--- src/rtl/neuron_layer_scheduler.sv ---
// Time-multiplexes N_NEURONS neurons onto one external combinational neuron datapath.
// Optional spike counter: define SCHED_SPIKE_COUNT_EN to enable spike_count accumulation.
module neuron_layer_scheduler #(
  parameter int N_NEURONS   = 4,
  parameter int n_stage     = 3,
  parameter int n_membrane  = n_stage + 2,
  parameter int n_threshold = n_membrane - 1
) (
  input  logic                          clk,
  input  logic                          reset,
  input  logic                          step_valid,
  output logic                          step_ready,
  input  logic [2**n_stage-1:0]         step_inputs,
  input  logic                          cfg_we,
  input  logic [$clog2(N_NEURONS)-1:0]  cfg_addr,
  input  logic [2**n_stage-1:0]         cfg_weights,
  input  logic [2:0]                    shift,
  input  logic [n_threshold-1:0]        threshold,
  output logic [2**n_stage-1:0]         dp_inputs,
  output logic [2**n_stage-1:0]         dp_weights,
  output logic [2:0]                    dp_shift,
  output logic [n_threshold-1:0]        dp_threshold,
  output logic signed [n_membrane-1:0]  dp_last_membrane,
  output logic                          dp_was_spike,
  input  logic signed [n_membrane-1:0]  dp_new_membrane,
  input  logic                          dp_is_spike,
  output logic [N_NEURONS-1:0]          spikes,
  output logic                          spikes_valid,
  output logic                          busy,
  output logic [15:0]                   spike_count
);

  localparam int N_SYN = 2 ** n_stage;
  localparam int IDX_W = $clog2(N_NEURONS);
  localparam logic [IDX_W-1:0] LAST_IDX = IDX_W'(N_NEURONS - 1);

  typedef enum logic [1:0] {
    IDLE = 2'd0,
    RUN  = 2'd1,
    DONE = 2'd2
  } state_t;

  state_t                       state;
  logic [IDX_W-1:0]             index;
  logic [N_SYN-1:0]             inputs_q;
  logic [N_SYN-1:0]             weights_q  [N_NEURONS];
  logic signed [n_membrane-1:0] membrane_q [N_NEURONS];
  logic [N_NEURONS-1:0]         was_spike_q;
  logic [N_NEURONS-1:0]         result_q;
  logic [N_NEURONS-1:0]         result_next;
  logic [IDX_W-1:0]             sel;

  // Outside RUN the datapath still sees neuron 0 so its outputs stay defined.
  assign sel = (state == RUN) ? index : '0;

  assign dp_inputs        = inputs_q;
  assign dp_weights       = weights_q[sel];
  assign dp_last_membrane = membrane_q[sel];
  assign dp_was_spike     = was_spike_q[sel];
  assign dp_shift         = shift;
  assign dp_threshold     = threshold;

  assign step_ready = (state == IDLE) && !reset;
  assign busy       = (state != IDLE);

  // Result vector including the neuron being evaluated this cycle.
  always_comb begin
    result_next        = result_q;
    result_next[index] = dp_is_spike;
  end

  always_ff @(posedge clk) begin
    if (reset) begin
      state        <= IDLE;
      index        <= '0;
      inputs_q     <= '0;
      was_spike_q  <= '0;
      result_q     <= '0;
      spikes       <= '0;
      spikes_valid <= 1'b0;
      for (int i = 0; i < N_NEURONS; i++) begin
        weights_q[i]  <= '0;
        membrane_q[i] <= '0;
      end
    end else begin
      spikes_valid <= 1'b0;
      unique case (state)
        IDLE: begin
          // A same-cycle weight write lands before the step's first RUN read.
          if (cfg_we && (int'(cfg_addr) < N_NEURONS)) begin
            weights_q[cfg_addr] <= cfg_weights;
          end
          if (step_valid && step_ready) begin
            inputs_q <= step_inputs;
            index    <= '0;
            result_q <= '0;
            state    <= RUN;
          end
        end
        RUN: begin
          membrane_q[index]  <= dp_new_membrane;
          was_spike_q[index] <= dp_is_spike;
          result_q           <= result_next;
          if (index == LAST_IDX) begin
            spikes       <= result_next;
            spikes_valid <= 1'b1;
            state        <= DONE;
          end else begin
            index <= index + 1'b1;
          end
        end
        DONE: begin
          index <= '0;
          state <= IDLE;
        end
        default: state <= IDLE;
      endcase
    end
  end

`ifdef SCHED_SPIKE_COUNT_EN
  localparam int POP_W = $clog2(N_NEURONS + 1);

  logic [15:0]      count_q;
  logic [POP_W-1:0] pop;
  logic [16:0]      count_sum;

  always_comb begin
    pop = '0;
    for (int i = 0; i < N_NEURONS; i++) begin
      pop = pop + POP_W'(spikes[i]);
    end
    count_sum = {1'b0, count_q} + 17'(pop);
  end

  // spikes already holds the finished result while in DONE.
  always_ff @(posedge clk) begin
    if (reset) begin
      count_q <= '0;
    end else if (state == DONE) begin
      count_q <= count_sum[16] ? 16'hFFFF : count_sum[15:0];
    end
  end

  assign spike_count = count_q;
`else
  assign spike_count = 16'd0;
`endif

endmodule

--- config.mk ---
export PLATFORM = asap7
export DESIGN_NAME = neuron_layer_scheduler
export DESIGN_NICKNAME = d
export VERILOG_FILES = /design/src/rtl/neuron_layer_scheduler.sv
export SDC_FILE = /design/constraint.sdc
export NUM_CORES = 1
export LEC_CHECK = 0
export ABC_CLOCK_PERIOD_IN_PS = 671
export BUFFER_PORTS_ARGS = -buffer_cell BUFx2_ASAP7_75t_R
export CAP_MARGIN = 5
export CORE_UTILIZATION = 60
export CORNER = TC
export CTS_BUF_LIST = BUFx8_ASAP7_75t_R
export DETAILED_ROUTE_END_ITERATION = 10
export GPL_TIMING_DRIVEN = 0
export HOLD_SLACK_MARGIN = 5.0
export PLACE_DENSITY = 0.95
export SLEW_MARGIN = 10
export SYNTH_ARGS = -nofsm -noshare
export SYNTH_HDL_FRONTEND = slang
export SYNTH_SLANG_ARGS = --single-unit
export TNS_END_PERCENT = 10
--- constraint.sdc ---
# times in ps, capacitances in fF
create_clock -name clk -period 671 [get_ports clk]
set_clock_uncertainty 20 [all_clocks]
set_input_delay 134.2 -clock clk [delete_from_list [all_inputs] [get_ports clk]]
set_output_delay 134.2 -clock clk [all_outputs]
set_load 0.5 [all_outputs]
## Word-level counts from Yosys, hierarchy flattened

Memories as Yosys holds them, arrays and structs flattened.
Index checks and enable logic that the tools add are counted.

- Bitwise operators: 1
- Reduce and logical (&&, ||, !) cells: 16
- Magnitude comparators: 3
- $add $sub $neg: 1
- Equality and inequality tests: 6
- Mux-type cells: 31

Operators by type and width:

| kind | count |
|---|---|
| 1-bit 2-to-1 mux | 14 |
| 2-bit 2-to-1 mux | 7 |
| 4-bit bitwise mux | 2 |
| 8-bit 2-to-1 mux | 1 |
| 4-bit case mux with 2 select lines | 1 |
| 2-bit AND reduction | 4 |
| 8-bit OR reduction | 1 |
| 2-bit by 3-bit less-than comparator with 1-bit output (second input constant) | 2 |
| 2-bit case mux with 3 select lines | 1 |
| 5-bit 2-to-1 mux | 1 |
| 5-bit OR reduction | 1 |
| 2-bit equality test (second input constant) | 2 |
| 4-bit 2-to-1 mux | 1 |
| 2-bit by 1-bit inequality test with 1-bit output (second input constant) | 2 |
| 2-bit case mux with 2 select lines | 1 |
| 2-bit nonzero test | 2 |
| 1-bit logical AND | 3 |
| 3-bit AND reduction | 1 |
| 3-bit nonzero test | 1 |
| 2-bit by 1-bit adder with 2-bit output (second input constant) | 1 |
| 1-bit binary-select mux with 2-bit select | 1 |
| 1-bit demux with 2-bit select | 1 |
| 2-bit by 1-bit equality test with 1-bit output (second input constant) | 1 |
| 2-bit by 1-bit greater-or-equal comparator with 1-bit output (second input constant) | 1 |
| other kinds (5) | 5 |

- Memories: 2
- RAM bits: 52
- Output and inout bits: 52
- Word-level logic and storage cells: 67
- Bits in registers: 25
- Input port bits: 35

Memories:

| name | depth | bits a word | rd ports | clocked after Yosys merged registers in | write ports | RTL line | RTL |
|---|---|---|---|---|---|---|---|
| weights_q | 4 | 8 | 1 | 0 | 4 | 46 | `logic [N_SYN-1:0] weights_q [N_NEURONS];` |
| membrane_q | 4 | 5 | 1 | 0 | 4 | 47 | `logic signed [n_membrane-1:0] membrane_q [N_NEURONS];` |

## Longest topological paths before layout

Gate-level depths: netlist of the first run.

- Depth in word-level cells: 6
- Mapped depth: 7

## Worst setup path before layout of the first run

OpenSTA, ideal clock, no wires.

- Path type: flip-flop to output port
- From: register state[0]
- To: output port dp_last_membrane[3]
- Setup slack: 287.9 ps
- Path buffers: 2
- Cell stages (with the launch flop): 7
- Data arrival time: 228.9 ps
- Path through: DFFHQNx1 > INVx1 > AND3x1 > BUFx4f > BUFx2 > AOI21x1 > AO21x1

- Word-level cells in the longest chain between the ends: 3

Ends and longest elaborated chain:

| element | RTL line | RTL |
|---|---|---|
| start: declaration | 43 | `state_t state;` |
| start signal: assignment | 74 | `state <= IDLE;` |
| start signal: assignment | 97 | `state <= RUN;` |
| start signal: assignment | 107 | `state <= DONE;` |
| 2-bit by 1-bit equality test with 1-bit output | 54 | `assign sel = (state == RUN) ? index : '0;` |
| 2-bit 2-to-1 mux | 54 |  |
| memory read 4 x 5 bit | - |  |
| end: declaration | 23 | `output logic signed [n_membrane-1:0] dp_last_membrane,` |

No other way between the ends.

## Worst setup path after layout of the first run

Same ends and word-level chain as after synthesis.

==> results.yml, run 1 <==
status:
  status: "finished clean"
clock_tree:
  cts_root_buf: "BUFx8"
  postCtsSetupBuffers: 0
  clkTransAtPathRegs_ps: 15
  cts_tree: "done"
  clock_latency_ps: 52
  hold_buffers: 0
  cts_buffer_depth: 2
  ctsResizeCount: 0
  cts_buffers: 9
  cts.sinks: 76
  cts_max_level: 3
yosys:
  ys_seq_elements: 76
  synthCells: 413
  netlist_area_um2: 54.31
  synth_async_sr_flop_share_pct: 0
  yosys.cell_types.count: 32
  synth_flop_cell: "DFFHQNx1"
  yosysTopAreaCellShare_pct: 40.81
  synth_area_per_cell_um2: 0.1315
  synth_area_leaders: "DFFHQNx1 (41%), OAI21x1 (7.9%), OA21x2 (7.3%)"
  yosysTopAreaCell: "DFFHQNx1"
  yosysSeqAreaShare_pct: 40.81
  yosysWarnings: 1
timing:
  timing.slew.headroom_pct: 63.77
  rsz0062_at_grt: "false"
  finalHoldViolCount: 0
  tns_ps: 0
  slew_viol_final: 0
  fmax_mhz: 2060
  setup_violations: 0
  fin_crit_ps: 485.4
  worst_pin_slew_ps: 115.9
  timing.final.crit_share_pct: 72.34
drt:
  wl_per_cell_um: 1.892
  drt_iter0_drc: 138
  dr.pass1.iters: 4
  routed_wl_um: 1086
  ant_nets: 0
  vias_per_cell: 7.007
  num_vias: 4022
  drc: 0
global_routing:
  grt_max_degree: 13
  track_usage_pct: 10.14
  first_global_vias: 3823
  grt_overflow: 0
  grt_pass1_wl_um: 1757
power:
  combPwrFrac_pct: 17.1
  p_int_uw: 228.4
  p_per_area_mw_per_mm2: 4835
  p_seq_share_pct: 48.4
  p_sw_uw: 79.64
  p_leak_uw: 0.06303
  power.share.clock_pct: 34.5
  total_power_uw: 308.1
  switching_share_pct: 25.85
  vdd_drop_max_uv: 1780
setup_path:
  cp-start-kind: "flip-flop"
  reg2reg_from: "state[0]"
  cp-end-kind: "output port"
  endpoint: "dp_last_membrane[3]"
  worstRegToRegCells: 6
  required_ps: 517
  r2r_slack_ps: 388
  r2r_end: "weights_q[0][6]"
  cp-startpoint: "state[0]"
  crit_fanout: 10
  criticalPathCategory: "reg2out"
  crit_arrival_ps: 331
die:
  dieArea_um2: 132.6
  std_cell_rows: 34
  pin_count: 87
  die_w_um: 11.51
  die_y_um: 11.51
  core_um2: 86.75
  start_util_pct: 62.60
final_layout:
  antenna_cells: 0
  fin_nets: 536
  drive_above_1_share_pct: 36.56
  regArea_um2: 22.16
  area_growth_syn_to_layout_pct: 17.34
  design_area_um2: 63.73
  final_cell_mix: "BUFx2 (93), DFFHQNx1 (76), INVx1 (47), OA21x2 (39), OAI21x1 (37)"
  fillerInstances: 402
  multi_input_area_um2: 24.95
  layout_commonest_cell: "BUFx2"
job:
  drv_cap: 0
placed_design:
  dp_hpwl_um: 797
  finalWeightedCongestion: 0.5609
  numPortBuffers: 62
  place_area_um2: 61.47
min_path:
  hp-class: "reg2reg"
[cell type report]
type / count / share of cell area, %
tie cells: 16 / 1.098
well taps: 68 / 3.111
plain buffers: 49 / 7.939
multi-input cells: 240 / 39.14
repair buffers: 62 / 7.092
inverters: 47 / 3.294
clock buffers: 11 / 3.020
clock inverters: 5 / 0.5262
flip-flops and latches: 76 / 34.77
[how the worst min path moves through the flow]
stage                   start  slack (ps)         to  cells after the start
floorplan           spikes[3]          30  spikes[3]                      1
global placement    spikes[3]          32  spikes[3]                      1
detailed placement  spikes[3]          32  spikes[3]                      1
CTS                 spikes[3]          32  spikes[3]                      1
global route        spikes[3]          34  spikes[3]                      1
finish              spikes[3]          32  spikes[3]                      1
[kinds of logic (layout without fill, tap and decap cells)]
family	count (synthesis)	after routing	share of synthesized area, %
compound gates	156	156	31.60
buf+inv	96	174	13.18
flops	76	76	40.81
other cells	1	16	0.08054
simple gates	84	84	14.34
[per-layer routing]
metal  part of all wire [%]  GRT usage, %  wire [µm]  vias up
M7                        0             0          0        -
M1                        -             -          -     1559
M3                       48         20.66        517      366
M6                        0             0          0        0
M5                      4.0         3.864         43        0
M4                       15         3.467        163       49
M2                       33         21.52        361     2048
[cells in the mapped netlist (all sizes together), types with 3 or more instances]
| cell type | n |
|---|---|
| OA21 | 39 |
| AND3 | 13 |
| OAI22 | 4 |
| AND2 | 5 |
| AOI21 | 17 |
| OA211 | 6 |
| DFFHQN | 76 |
| NOR2 | 14 |
| BUF | 49 |
| INV | 47 |
| OR3 | 4 |
| AO22 | 6 |
| OAI21 | 37 |
| OR5 | 3 |
| AO21 | 23 |
| AO32 | 24 |
| AND4 | 4 |
| NAND2 | 39 |
[power groups by stage]
stage          Clock (µW)  Combinational (µW)  Sequential, µW
3_5_place_dp            0                52.2             153
5_1_grt               111                55.2             149
4_1_cts               106                52.4             149
6_report              106                52.6             149
3_3_place_gp            0                51.5             153
2_1_floorplan           0                38.0             153
[per-stage QoR]
stage          worst slack, ps  util (%)  hold WS [ps]  instances
2_1_floorplan            287.9         -         30.23        428
3_3_place_gp             250.8     70.86         31.55        558
3_5_place_dp             247.2     70.86         31.91        558
4_1_cts                  188.8     73.46         32.00        574
5_1_grt                  175.3     73.46         34.22        574
6_report                 185.6     73.46         31.72        574
[registers in the layout, indices dropped and copies added (netlist names)]
| signal | flops |
|---|---|
| result_q | 3 |
| membrane_q | 20 |
| state | 2 |
| spikes | 4 |
| weights_q | 32 |
| index | 2 |
| spikes_valid | 1 |
| was_spike_q | 4 |
| dp_inputs | 8 |
[critical path, cell delays in order (launching register included)]
cell and delay [ps]:
DFFHQNx1 80, INVx1 39, AND3x1 34, BUFx4f 29, BUFx2 39, AOI21x1 14
AO21x1 22, BUFx2 19
No activity file was read; power rests on OpenSTA's default activity.
==> inputs of run 2 (changes only) <==
--- a/config.mk
+++ b/config.mk
@@ -5,16 +5,16 @@
 export SDC_FILE = /design/constraint.sdc
 export NUM_CORES = 1
 export LEC_CHECK = 0
-export ABC_CLOCK_PERIOD_IN_PS = 671
+export ABC_CLOCK_PERIOD_IN_PS = 500
 export BUFFER_PORTS_ARGS = -buffer_cell BUFx2_ASAP7_75t_R
 export CAP_MARGIN = 5
-export CORE_UTILIZATION = 60
+export CORE_UTILIZATION = 57
 export CORNER = TC
 export CTS_BUF_LIST = BUFx8_ASAP7_75t_R
 export DETAILED_ROUTE_END_ITERATION = 10
 export GPL_TIMING_DRIVEN = 0
 export HOLD_SLACK_MARGIN = 5.0
-export PLACE_DENSITY = 0.95
+export PLACE_DENSITY = 0.93
 export SLEW_MARGIN = 10
 export SYNTH_ARGS = -nofsm -noshare
 export SYNTH_HDL_FRONTEND = slang
==> constraint.sdc (replaced) <==
# times in ps, capacitances in fF
create_clock -name clk -period 500 [get_ports clk]
set_clock_uncertainty 20 [all_clocks]
set_input_delay 100 -clock clk [delete_from_list [all_inputs] [get_ports clk]]
set_output_delay 100 -clock clk [all_outputs]
set_load 0.5 [all_outputs]
==> results.yml, run 2 (synthesis results as in run 1) <==
status:
  status: "finished clean"
die:
  die_y_um: 11.76
  start_util_pct: 59.13
  pin_count: 87
  dieArea_um2: 138.3
  die_w_um: 11.76
  core_um2: 91.85
  std_cell_rows: 35
timing:
  fin_crit_ps: 452.7
  slew_viol_final: 0
  finalHoldViolCount: 0
  timing.slew.headroom_pct: 65.03
  setup_violations: 0
  tns_ps: 0
  rsz0062_at_grt: "false"
  fmax_mhz: 2209
  worst_pin_slew_ps: 111.9
  timing.final.crit_share_pct: 90.55
  setup_slack_ps: 47.26
setup_path:
  crit_fanout: 10
  r2r_end: "membrane_q[3][2]"
  cp-startpoint: "state[0]"
  cp_top_family: "buffers and inverters"
  criticalPathCategory: "reg2out"
  crit_arrival_ps: 333
  cpMostUsedCell: "BUFx2"
  required_ps: 380
  cp-start-kind: "flip-flop"
  worstRegToRegCells: 4
  path_buf_inv: 4
  worstPathCellList: "INVx1 > AND3x1 > BUFx4f > BUFx2 > AOI21x1 > AO21x1 > BUFx2"
  reg2reg_from: "state[0]"
  r2r_slack_ps: 216
  slowest_delay_ps: 80
  cp_slowest_cell: "DFFHQNx1"
  cp-end-kind: "output port"
placed_design:
  finalWeightedCongestion: 0.5495
  numPortBuffers: 62
  dp_slack_ps: 111.9
  place_area_um2: 61.53
  dp_hpwl_um: 804.5
clock_tree:
  cts.sinks: 76
  ctsResizeCount: 0
  clkTransAtPathRegs_ps: 16
  cts_tree: "done"
  cts_buffers: 9
  cts_root_buf: "BUFx8"
  cts_buffer_depth: 2
  cts_max_level: 3
  hold_buffers: 0
  clock_latency_ps: 53
  postCtsSetupBuffers: 0
final_layout:
  multi_input_area_um2: 24.95
  drive_above_1_share_pct: 36.63
  layout_commonest_cell: "BUFx2"
  fillerInstances: 463
  final_cell_mix: "BUFx2 (93), DFFHQNx1 (76), INVx1 (46), OA21x2 (39), OAI21x1 (37)"
  top_register: "weights_q"
  area_growth_syn_to_layout_pct: 17.16
  fin_util_pct: 69.27
  largest_reg_flops: 32
  antenna_cells: 0
  regArea_um2: 22.16
  design_area_um2: 63.63
  fin_nets: 536
global_routing:
  grt_max_degree: 13
  grt_pass1_wl_um: 1743
  grt_overflow: 0
  track_usage_pct: 9.834
  first_global_vias: 3778
power:
  total_power_uw: 406.7
  vdd_drop_max_uv: 2120
  p_per_area_mw_per_mm2: 6391
  p_leak_uw: 0.06282
min_path:
  hp-class: "reg2reg"
  worstHoldStart: "spikes[3]"
  holdPathStages: 1
  holdPathEnd: "spikes[3]"
drt:
  ant_nets: 0
  wl_per_cell_um: 1.894
  drt_iter0_drc: 160
  routed_wl_um: 1089
  dr.pass1.iters: 4
  num_vias: 3989
  vias_per_cell: 6.937
  drc: 0
job:
  drv_cap: 0
-- run 2: per-layer routing --
metal	share of wire [%]	track usage, %	wire length, µm
M7	0	0	0
M6	0	0	0
M5	4.7	3.903	51
M4	13	3.975	142
M3	47	19.38	515
M2	35	20.98	380
-- run 2: cell type report --
cell class                 count  area share, %
tap                           70          3.208
clock buffer                  10          2.750
clock inverter                 5         0.5500
timing repair buffer          62          7.104
multi-input combinational    240          39.21
buffer                        49          7.951
inverter                      47          3.300
tie                           16          1.100
sequential                    76          34.83
-- run 2: worst max path at each step --
stage                          endpoint  slack, ps  depth (start not counted)
CTS                 dp_last_membrane[3]         48                          7
floorplan           dp_last_membrane[3]        151                          6
global route        dp_last_membrane[3]         40                          7
detailed placement  dp_last_membrane[3]        112                          7
finish              dp_last_membrane[3]         47                          7
global placement    dp_last_membrane[3]        114                          7
-- run 2: where the power goes --
part           internal, µW  total [µW]  switching [µW]
clock                  71.4         136            64.4
sequential              193         200            6.98
combinational          35.6        70.8            35.2
-- run 2: stage by stage --
step	hold slack, ps	instances
final	32.03	575
after global routing	34.09	575
after CTS	32.46	575
after detailed placement	32.38	560
after global placement	31.73	560
after floorplan	30.23	428
